### src/rtl/usb_desc_pkg.sv
// Shared constants and types for the endpoint-0 descriptor reader.
package usb_desc_pkg;

  localparam int unsigned ADDR_W = 6;
  localparam int unsigned DATA_W = 8;
  localparam int unsigned LEN_W  = 8;
  localparam int unsigned TYPE_W = 2;

  // Descriptor placement in the descriptor ROM
  localparam logic [ADDR_W-1:0] DEV_BASE = 6'd1;
  localparam logic [LEN_W-1:0]  DEV_SIZE = 8'd18;
  localparam logic [ADDR_W-1:0] CFG_BASE = 6'd19;
  localparam logic [LEN_W-1:0]  CFG_SIZE = 8'd25;
  localparam logic [ADDR_W-1:0] STR_BASE = 6'd44;
  localparam logic [LEN_W-1:0]  STR_SIZE = 8'd3;

  typedef enum logic [TYPE_W-1:0] {
    REQ_DEVICE  = 2'd0,
    REQ_CONFIG  = 2'd1,
    REQ_STRING  = 2'd2,
    REQ_ILLEGAL = 2'd3
  } req_type_e;

  typedef enum logic [1:0] {
    ST_IDLE  = 2'd0,
    ST_FETCH = 2'd1,
    ST_SEND  = 2'd2,
    ST_DONE  = 2'd3
  } state_e;

  // One sub-descriptor: inclusive address range and its bLength
  typedef struct packed {
    logic [ADDR_W-1:0] first;
    logic [ADDR_W-1:0] last;
    logic [LEN_W-1:0]  blen;
  } subdesc_t;

  localparam int unsigned N_SUBDESC = 5;

  // Device, config, interface, endpoint (config set spans three entries), string
  localparam subdesc_t SUBDESC_TAB [N_SUBDESC] = '{
    '{6'd1,  6'd18, 8'd18},
    '{6'd19, 6'd27, 8'd9},
    '{6'd28, 6'd36, 8'd9},
    '{6'd37, 6'd43, 8'd7},
    '{6'd44, 6'd46, 8'd3}
  };

  // First ROM address of the descriptor selected by a request
  function automatic logic [ADDR_W-1:0] req_base(input req_type_e t);
    logic [ADDR_W-1:0] b;
    case (t)
      REQ_DEVICE: b = DEV_BASE;
      REQ_CONFIG: b = CFG_BASE;
      REQ_STRING: b = STR_BASE;
      default:    b = '0;
    endcase
    return b;
  endfunction

  // Total byte size of the descriptor selected by a request
  function automatic logic [LEN_W-1:0] req_size(input req_type_e t);
    logic [LEN_W-1:0] s;
    case (t)
      REQ_DEVICE: s = DEV_SIZE;
      REQ_CONFIG: s = CFG_SIZE;
      REQ_STRING: s = STR_SIZE;
      default:    s = '0;
    endcase
    return s;
  endfunction

  // Host may ask for less than the full descriptor, never more
  function automatic logic [LEN_W-1:0] clamp_len(input logic [LEN_W-1:0] want,
                                                 input logic [LEN_W-1:0] size);
    return (want < size) ? want : size;
  endfunction

endpackage

### src/rtl/descriptor_reader_if.sv
// Request, ROM and byte-stream signals of the descriptor reader.
interface descriptor_reader_if;
  import usb_desc_pkg::*;

  logic                  reqValid;
  logic [TYPE_W-1:0]     reqType;
  logic [LEN_W-1:0]      reqLength;
  logic                  romCheckData;
  logic [ADDR_W-1:0]     romAddr;
  logic [LEN_W-1:0]      romLengthDesc;
  logic [DATA_W-1:0]     romData;
  logic [DATA_W-1:0]     outData;
  logic                  outValid;
  logic                  outReady;
  logic                  outLast;
  logic                  xferDone;
  logic                  reqErr;
  logic                  busy;

  // Engine side
  modport master (
    input  reqValid, reqType, reqLength, romData, outReady,
    output romCheckData, romAddr, romLengthDesc, outData, outValid, outLast,
           xferDone, reqErr, busy
  );

  // Environment side: SETUP decoder, ROM and packetizer
  modport slave (
    output reqValid, reqType, reqLength, romData, outReady,
    input  romCheckData, romAddr, romLengthDesc, outData, outValid, outLast,
           xferDone, reqErr, busy
  );

endinterface

### src/rtl/desc_len_lut.sv
// Maps a ROM address to the bLength of the sub-descriptor containing it.
module desc_len_lut
  import usb_desc_pkg::*;
(
  input  logic [ADDR_W-1:0] addr_i,
  output logic [LEN_W-1:0]  blen_c
);

  // Range match against the sub-descriptor table; unmapped addresses give 0
  always_comb begin
    blen_c = '0;
    for (int unsigned i = 0; i < N_SUBDESC; i++) begin
      if (addr_i >= SUBDESC_TAB[i].first && addr_i <= SUBDESC_TAB[i].last) begin
        blen_c = SUBDESC_TAB[i].blen;
      end
    end
  end

endmodule

### src/rtl/descriptor_reader.sv
// Endpoint-0 descriptor reader: walks a descriptor in ROM and streams it
// byte by byte to the packetizer, marking packet boundaries with outLast.
module descriptor_reader
  import usb_desc_pkg::*;
#(
  parameter int unsigned MAX_PKT = 8
) (
  input logic               useClk,
  input logic               nReset,
  descriptor_reader_if.master bus
);

  localparam int unsigned     PKT_W    = (MAX_PKT > 1) ? $clog2(MAX_PKT) : 1;
  localparam logic [PKT_W-1:0] PKT_LAST = PKT_W'(MAX_PKT - 1);

  state_e             state_q, state_d;
  logic [ADDR_W-1:0]  addr_q,  addr_d;
  logic [LEN_W-1:0]   rem_q,   rem_d;
  logic [PKT_W-1:0]   pkt_q,   pkt_d;
  logic               check_q, check_d;
  logic               valid_q, valid_d;
  logic               last_q,  last_d;
  logic               done_q,  done_d;
  logic               err_q,   err_d;
  logic               busy_q,  busy_d;

  req_type_e          req_type_c;
  logic [LEN_W-1:0]   req_len_c;
  logic               hs_c;

  assign req_type_c = req_type_e'(bus.reqType);
  assign req_len_c  = clamp_len(bus.reqLength, req_size(req_type_c));
  assign hs_c       = valid_q && bus.outReady;

  // Next state, counters and next values of the registered outputs
  always_comb begin
    state_d = state_q;
    addr_d  = addr_q;
    rem_d   = rem_q;
    pkt_d   = pkt_q;
    err_d   = 1'b0;

    case (state_q)
      ST_IDLE: begin
        if (bus.reqValid) begin
          if (req_type_c == REQ_ILLEGAL) begin
            err_d = 1'b1;
          end else begin
            addr_d  = req_base(req_type_c);
            rem_d   = req_len_c;
            pkt_d   = '0;
            state_d = (req_len_c == '0) ? ST_DONE : ST_FETCH;
          end
        end
      end
      ST_FETCH: begin
        state_d = ST_SEND;
      end
      ST_SEND: begin
        if (hs_c) begin
          rem_d   = LEN_W'(rem_q - 1'b1);
          pkt_d   = (pkt_q == PKT_LAST) ? '0 : PKT_W'(pkt_q + 1'b1);
          addr_d  = ADDR_W'(addr_q + 1'b1);
          state_d = (rem_q == LEN_W'(1)) ? ST_DONE : ST_FETCH;
        end
      end
      ST_DONE: begin
        state_d = ST_IDLE;
      end
      default: begin
        state_d = ST_IDLE;
      end
    endcase

    // Outputs follow the state being entered so they line up with it
    check_d = (state_d == ST_FETCH);
    valid_d = (state_d == ST_SEND);
    last_d  = valid_d && ((pkt_d == PKT_LAST) || (rem_d == LEN_W'(1)));
    done_d  = (state_d == ST_DONE);
    busy_d  = (state_d != ST_IDLE);
  end

  // State and output registers
  always_ff @(posedge useClk or negedge nReset) begin
    if (!nReset) begin
      state_q <= ST_IDLE;
      addr_q  <= '0;
      rem_q   <= '0;
      pkt_q   <= '0;
      check_q <= 1'b0;
      valid_q <= 1'b0;
      last_q  <= 1'b0;
      done_q  <= 1'b0;
      err_q   <= 1'b0;
      busy_q  <= 1'b0;
    end else begin
      state_q <= state_d;
      addr_q  <= addr_d;
      rem_q   <= rem_d;
      pkt_q   <= pkt_d;
      check_q <= check_d;
      valid_q <= valid_d;
      last_q  <= last_d;
      done_q  <= done_d;
      err_q   <= err_d;
      busy_q  <= busy_d;
    end
  end

  // bLength of the sub-descriptor currently addressed
  desc_len_lut u_len_lut (
    .addr_i (addr_q),
    .blen_c (bus.romLengthDesc)
  );

  assign bus.romCheckData = check_q;
  assign bus.romAddr      = addr_q;
  // ROM output is already registered and holds between fetches; gate to 0 when idle
  assign bus.outData      = valid_q ? bus.romData : '0;
  assign bus.outValid     = valid_q;
  assign bus.outLast      = last_q;
  assign bus.xferDone     = done_q;
  assign bus.reqErr       = err_q;
  assign bus.busy         = busy_q;

endmodule
### src/flat_wrapper.sv
// flat-port wrapper written by rule: the top's interface ports become plain ports
module descriptor_reader_flat import usb_desc_pkg::*;
#(
  parameter int unsigned MAX_PKT = 8
)
  (useClk, nReset, bus_reqValid, bus_reqType, bus_reqLength, bus_romData, bus_outReady, bus_romCheckData, bus_romAddr, bus_romLengthDesc, bus_outData, bus_outValid, bus_outLast, bus_xferDone, bus_reqErr, bus_busy);
  descriptor_reader_if bus_i ();
  input logic useClk;
  input logic nReset;
  input wire logic [$bits(bus_i.reqValid)-1:0] bus_reqValid;
  input wire logic [$bits(bus_i.reqType)-1:0] bus_reqType;
  input wire logic [$bits(bus_i.reqLength)-1:0] bus_reqLength;
  input wire logic [$bits(bus_i.romData)-1:0] bus_romData;
  input wire logic [$bits(bus_i.outReady)-1:0] bus_outReady;
  output wire logic [$bits(bus_i.romCheckData)-1:0] bus_romCheckData;
  output wire logic [$bits(bus_i.romAddr)-1:0] bus_romAddr;
  output wire logic [$bits(bus_i.romLengthDesc)-1:0] bus_romLengthDesc;
  output wire logic [$bits(bus_i.outData)-1:0] bus_outData;
  output wire logic [$bits(bus_i.outValid)-1:0] bus_outValid;
  output wire logic [$bits(bus_i.outLast)-1:0] bus_outLast;
  output wire logic [$bits(bus_i.xferDone)-1:0] bus_xferDone;
  output wire logic [$bits(bus_i.reqErr)-1:0] bus_reqErr;
  output wire logic [$bits(bus_i.busy)-1:0] bus_busy;
  assign bus_i.reqValid = bus_reqValid;
  assign bus_i.reqType = bus_reqType;
  assign bus_i.reqLength = bus_reqLength;
  assign bus_i.romData = bus_romData;
  assign bus_i.outReady = bus_outReady;
  assign bus_romCheckData = bus_i.romCheckData;
  assign bus_romAddr = bus_i.romAddr;
  assign bus_romLengthDesc = bus_i.romLengthDesc;
  assign bus_outData = bus_i.outData;
  assign bus_outValid = bus_i.outValid;
  assign bus_outLast = bus_i.outLast;
  assign bus_xferDone = bus_i.xferDone;
  assign bus_reqErr = bus_i.reqErr;
  assign bus_busy = bus_i.busy;
  descriptor_reader #(.MAX_PKT(MAX_PKT)) u_core (.useClk(useClk), .nReset(nReset), .bus(bus_i));
endmodule
### config.mk
export PLATFORM = ihp-sg13g2
export DESIGN_NAME = descriptor_reader_flat
export DESIGN_NICKNAME = d
export VERILOG_FILES = /design/src/rtl/usb_desc_pkg.sv /design/src/rtl/descriptor_reader_if.sv /design/src/rtl/desc_len_lut.sv /design/src/rtl/descriptor_reader.sv /design/src/flat_wrapper.sv
export SDC_FILE = /design/constraint.sdc
export NUM_CORES = 1
export LEC_CHECK = 0
export BUFFER_PORTS_ARGS = -buffer_cell sg13g2_buf_2
export CELL_PAD_IN_SITES_DETAIL_PLACEMENT = 1
export CELL_PAD_IN_SITES_GLOBAL_PLACEMENT = 2
export CORE_UTILIZATION = 35
export CTS_CLUSTER_DIAMETER = 200
export DETAILED_ROUTE_END_ITERATION = 6
export HOLD_SLACK_MARGIN = 0.1
export MAX_ROUTING_LAYER = Metal4
export PLACE_DENSITY = 0.95
export SLEW_MARGIN = 20
export SYNTH_ARGS = -nofsm -noshare
export SYNTH_HDL_FRONTEND = slang
export SYNTH_SLANG_ARGS = --single-unit
export TNS_END_PERCENT = 1
### constraint.sdc
create_clock -name useClk -period 2.94 [get_ports useClk]
set_input_delay 0.588 -clock useClk [delete_from_list [all_inputs] [get_ports useClk]]
set_output_delay 0.588 -clock useClk [all_outputs]
set_load 0.02 [all_outputs]
* Yosys cells after proc, flatten, opt, wreduce, memory -nomap -nowiden *
Index checks and enable logic that the tools add are counted.
Widths: inputs -> output; s select.

cells by class
  add/subtract/negate cells = 3
  order comparisons = 11
  reductions and logical operators = 14
  equal/unequal tests = 16
  mux-type cells = 31

operator list
  kind                 number
  $mux 8               9
  $le 6x6->1 const B   3
  $mux 6               3
  $pmux 6 s3           1
  $eq 8x1->1 const B   2
  $pmux 8 s2           1
  $pmux 5 s3           1
  $eq 2x2->1 const B   6
  $ge 6x5->1 const B   2
  $ge 6x6->1 const B   2
  $le 6x5->1 const B   2
  $mux 3               4
  $pmux 6 s2           1
  $mux 2               5
  $logic_not 8->1      1
  $lt 8x5->1           1
  $pmux 2 s4           1
  $sub 8x1->8 const B  1
  $logic_and 1x1->1    7
  $add 6x1->6 const B  1
  $eq 2x1->1 const B   3
  $eq 3x3->1 const B   2
  $ge 6x1->1 const B   1
  $pmux 3 s2           1
  other kinds (9)      14

storage, ports and cells
  register bits = 25
  output and inout bits = 28

* Longest topological paths before layout *
  depth after elaboration = 11
  gate-level depth with buffers = 8
  gate-level depth less buffers = 7

* Hierarchy *
From an unflattened synthesis, not the netlist that was laid out.

second synthesis, totals
  cell total of the unflattened synthesis = 220
  area total of the unflattened synthesis = 3044.2 sq um

modules (own cells, without submodules)
  module             cells each  times used  area an instance (sq um)  seq. area each (sq um)
  descriptor_reader  192         1           2772.1                    1224.7
  desc_len_lut       28          1           272.2                     0.0

* Worst setup path before layout *
No wires, ideal clock.

  path kind = input -> register
  from = input port bus_reqType[0]
  to = register u_core.last_q, in the netlist u_core.bus.outLast
  buffers on the path = 1
  data arrival time = 1.487 ns
  stages on the path = 8
  library setup time = 0.129 ns
  path slack = 1.324 ns
  path through = buf_2 nand2b_1 nand2_1 a221oi_1 mux2_1 o21ai_1 nand4_1 o21ai_1

between the ends
  elaborated cells between the ends (all ways) = 23
  classes of those cells = 1 x order compare; 6 x eq/ne; 12 x mux; 4 x reduce/logical

RTL lines
  item                                      line                      RTL
  start: declaration                        flat_wrapper.sv:11        input wire logic [$bits(bus_i.reqType)-1:0] bus_reqType;
  $eq 2x2->1, or another cell as far along  usb_desc_pkg.sv:64        case (t)
  $pmux 5 s3                                usb_desc_pkg.sv:64
  $lt 8x5->1                                usb_desc_pkg.sv:76        return (want < size) ? want : size;
  $mux 8                                    usb_desc_pkg.sv:76
  $mux 8 (*)                                descriptor_reader.sv:46   if (req_type_c == REQ_ILLEGAL) begin
  $mux 8 (*)                                descriptor_reader.sv:45   if (bus.reqValid) begin
  $pmux 8 s2 (*)                            descriptor_reader.sv:43   case (state_q)
  via u_core.rem_d[0]                       descriptor_reader.sv:18   logic [LEN_W-1:0] rem_q, rem_d;
  $eq 8x1->1 (*)                            descriptor_reader.sv:78   last_d = valid_d && ((pkt_d == PKT_LAST) || (rem_d == LEN_W'(1)));
  $logic_or 1x1->1 (*)                      descriptor_reader.sv:78
  $logic_and 1x1->1 (*)                     descriptor_reader.sv:78
  via u_core.last_d                         descriptor_reader.sv:22   logic last_q, last_d;
  end signal: assignment                    descriptor_reader.sv:103  last_q <= last_d;
  end: declaration                          descriptor_reader.sv:22

Mark *: on every way through the listed nets, which the timed path passes. The rest lies on a longest branch.
A chain may end at the register's enable or synchronous reset.

* Final worst setup path *
  from = register u_core.addr_q[0], in the netlist u_core.bus.romAddr[0]
  to = output port bus_romLengthDesc[0]

between the ends
  word-level cells in the longest chain between the ends = 6
  elaborated cells between the ends (all ways) = 16
  classes of those cells = 8 x order compare; 4 x mux; 4 x reduce/logical

RTL lines
  item                                             line                     RTL
  start: declaration                               descriptor_reader.sv:17  logic [ADDR_W-1:0] addr_q, addr_d;
  start signal: assignment                         descriptor_reader.sv:98  addr_q <= addr_d;
  $ge 6x5->1 / $le 6x5->1 (equally long branches)  desc_len_lut.sv:13       if (addr_i >= SUBDESC_TAB[i].first && addr_i <= SUBDESC_TAB[i].last) begin
  $logic_and 1x1->1                                desc_len_lut.sv:13
  $mux 8 (3 in a row)                              desc_len_lut.sv:13
  $mux 8 (*)                                       desc_len_lut.sv:13
  end: declaration                                 flat_wrapper.sv:17       output wire logic [$bits(bus_i.romLengthDesc)-1:0] bus_romLengthDesc;

Every way passes the cells marked *; elsewhere a longest branch is shown, timed or not.

==> flow_summary.rst <==
.. list-table::
   :header-rows: 1

   * - Metric
     - Value
   * - Run status
     - finished clean
   * - Post-synthesis sequential area ratio
     - 42.7%
   * - WL per Instance
     - 25.8 um
   * - Overall global routing resource usage
     - between 8 and 9%
   * - Hold Path Depth
     - 1
   * - Worst Tran Pin Value
     - 324 ps
   * - Slew headroom
     - roughly 87%
   * - Metal4 routed wirelength
     - 26 um
   * - Leakage power of the design
     - ~0.27 uW
   * - Number of slew-limit violations in the final report
     - 0
   * - Remaining global-route overflow
     - 0
   * - TritonCTS Buffers
     - 5
   * - Clock Tree Root
     - buf_4
   * - Number of placed cells counting well taps
     - 250
   * - RSZ-0062 raised after global routing
     - no
   * - Inserted Diodes
     - 0
   * - CTS Hold Bufs
     - 0
   * - Worst setup timing slack at the placement stage
     - 1020 ps
   * - Clock skew
     - around 7.6 ps
   * - Post-place instance area
     - about 3300 um2
   * - Final HPWL DP
     - between 5000 and 6000 um
   * - Die Ht
     - 126 um
   * - Largest net degree at the start of global routing
     - 9
   * - Number of levels the H-tree was split into
     - 2
   * - Metal2 wire length
     - 3550 um
   * - Number of maximum-capacitance constraint violations
     - 0
   * - Final hold violation count
     - 0
   * - Post-synthesis cell type with the largest combined area
     - dfrbpq_1
   * - # clock sinks
     - 25
   * - Post-synth top flop
     - dfrbpq_1
   * - Final ANT Viol Nets
     - 0
   * - Max-fanout violation count
     - 0
   * - Area share of the largest cell type after synthesis
     - 42.7%
   * - Crit-path max FO
     - 6
   * - Number of flip-flops and latches in the synthesized netlist
     - 25
   * - Die footprint
     - approximately 16,000 um2
   * - Clock tree from TritonCTS
     - done
   * - Wirelength, routed
     - 6670 um
   * - Mean cell area of the mapped netlist
     - between 10 and 15 um2
   * - Cell count after synthesis
     - 200
   * - Sum of Metal3 wire segment lengths after detailed routing
     - roughly 3100 um
   * - Combined area of all synthesized cells
     - roughly 2900 um2
   * - Worst voltage drop across the vdd grid
     - 5130 uV
   * - Detailed-route via count
     - approximately 1,600
   * - Worst skew pair latency
     - around 200 ps
   * - Worst reg2reg path depth
     - 7
   * - Finished Cell Area
     - 3370 um2
   * - Share of the clock period used by the worst path
     - ~64%
   * - Number of core rows
     - 23
   * - Achievable Freq
     - 0.529 GHz
   * - DRC
     - 0
   * - Crit end category
     - output port
   * - Final weighted congestion of routability-driven global placement
     - about 0.65
   * - Via density per instance
     - 6.14
   * - Data arrival time of the worst path
     - around 1300 ps
   * - Post-CTS Repair Setup Buffers
     - 0
   * - Final TNS setup
     - 0 ps
   * - Ratio of total power to cell area
     - roughly 440 nW/um2
   * - Port-buffer cells
     - 46
   * - Path category of the worst min-delay check
     - flop to flop
   * - Final Non-Filler Cells
     - 258
   * - Shortest period the worst path allows
     - approximately 1900 ps
   * - Synthesis-to-layout area growth
     - 17.5%
   * - Via count of the first global-routing pass
     - ~1,800
   * - Clock tree buffer depth
     - 2
   * - Starting Density
     - a little over a third
   * - Antenna violations before repair
     - 0
   * - Number of tap cells added at floorplan
     - 0
   * - Resized cells post-CTS
     - 0
   * - Count of pins on the block boundary
     - 50
   * - Clock transition at path regs
     - 50 ps
   * - Total setup violations reported at the end of the flow
     - 0
   * - Worst Path Class, Setup
     - flop to output port
   * - Floorplan Core Area
     - 7850 um2
   * - Filler Cells Inserted
     - 600
   * - Share of cells above drive strength 1
     - a little over a fifth
   * - Required time worst endpoint
     - 2350 ps
   * - Die X-Extent
     - between 100 and 150 um
   * - Global-route wire length before repair
     - 11,000 um
   * - Count of different cell masters after synthesis
     - 33
   * - Detailed Routing Iterations Pass 1
     - 4
   * - Critical path startpoint category
     - flop
   * - Fin nets
     - 279
   * - Iteration-0 DRC Markers
     - 69
   * - Biggest area contributors in the synthesized netlist
     - dfrbpq_1 (43%), o21ai_1 (7.9%), nand2_1 (4.8%)
   * - Setup ws final
     - approximately 1100 ps
   * - Count of yosys warnings during synthesis
     - 1
per-layer routing:
metal / up-vias / GRT usage (%) / share of wire (%)
Metal3: 14 / 10.0 / 46
Metal1: 834 / - / -
Metal4: 0 / 0 / 0.39
Metal5: - / - / 0
Metal2: 737 / 14.9 / 53
cell type report:
class / instances / area [um2] / share of cell area [%]
clock inverters: 3 / 16.3 / 0.484
multi-input cells: 152 / 1470 / 43.6
flip-flops and latches: 25 / 1220 / 36.3
clock buffers: 5 / 72.6 / 2.15
repair buffers: 56 / 490 / 14.5
tie cells: 3 / 21.8 / 0.646
inverters: 14 / 76.2 / 2.26
metrics by stage:
stage / hold slack, ps / total power (uW) / util, %
6_report: 319 / 1480 / 43.0
5_1_grt: 357 / 1580 / 43.0
4_1_cts: 324 / 1490 / 43.0
3_5_place_dp: 310 / 1350 / 41.9
3_3_place_gp: 312 / 1330 / 41.9
2_1_floorplan: 287 / 1120 / -
sequential cells by signal, indices dropped and copies added, names as in the netlist:
signal	flops
u_core.pkt_q	3
u_core.bus.reqErr	1
u_core.bus.xferDone	1
u_core.bus.romCheckData	1
u_core.state_q	2
u_core.bus.outValid	1
u_core.bus.outLast	1
u_core.rem_q	8
u_core.bus.busy	1
u_core.bus.romAddr	6
power breakdown:
part	internal (uW)	switching, uW	total, uW
Sequential	641	89.1	730
Combinational	228	377	605
Clock	66.0	77.6	144
Total	935	543	1480
worst max-delay path, cell delays in order (launching register included):
cell      delay, ps
dfrbpq_1        250
inv_1           100
nor2_1          150
nand2_1         130
nor2_1          210
or2_1           130
o21ai_1          40
buf_2           110
cell usage in the layout (no fill, tap or decap), types with 2 or more instances in the layout:
cell / instances
a21o_1: 3
nand2b_1: 5
nor4_1: 6
and2_1: 12
mux2_1: 2
or4_1: 2
nor2_1: 15
or3_1: 2
tielo: 3
nor2b_1: 4
nand3_1: 14
or2_1: 5
o21ai_1: 25
a22oi_1: 5
dfrbpq_1: 25
nand4_1: 4
buf_1: 10
a21oi_1: 6
nor3_1: 7
buf_2: 46
xnor2_1: 3
xor2_1: 2
a221oi_1: 4
buf_4: 5
nand2_1: 19
inv_1: 17
and3_1: 2
cell families (layout without fill, tap and decap cells):
kind of cell           after synthesis  in the layout  synth area share (%)
other                                1              3                 0.253
AO/OA/AOI/OAI                       43             43                  15.0
buffers and inverters               22             78                  5.82
XOR/XNOR                             5              5                  2.53
flip-flops                          25             25                  42.7
multiplexers                         2              2                  1.26
AND/OR/NAND/NOR                    102            102                  32.4
synth_stat cells (5+ instances only):
library cell  instances
inv_1                14
nand3_1              14
nand2_1              19
a21oi_1               6
and2_1               12
or2_1                 5
nand2b_1              5
nor2_1               15
dfrbpq_1             25
o21ai_1              25
nor4_1                6
nor3_1                7
a22oi_1               5
worst paths after layout:
| check | startpoint | to | slack [ps] |
|---|---|---|---|
| max | u_core.bus.romAddr[0] | bus_romLengthDesc[0] | 1050 |
| min | u_core.pkt_q[1] | u_core.pkt_q[1] | 320 |
| max reg2reg | u_core.state_q[1] | u_core.bus.outLast | 1470 |
| min reg2reg | u_core.pkt_q[1] | u_core.pkt_q[1] | 320 |
| max in group asynchronous | nReset | u_core.bus.romAddr[2] | 1810 |
| min in group asynchronous | nReset | u_core.rem_q[4] | 610 |
No activity file was read; power rests on OpenSTA's default activity.
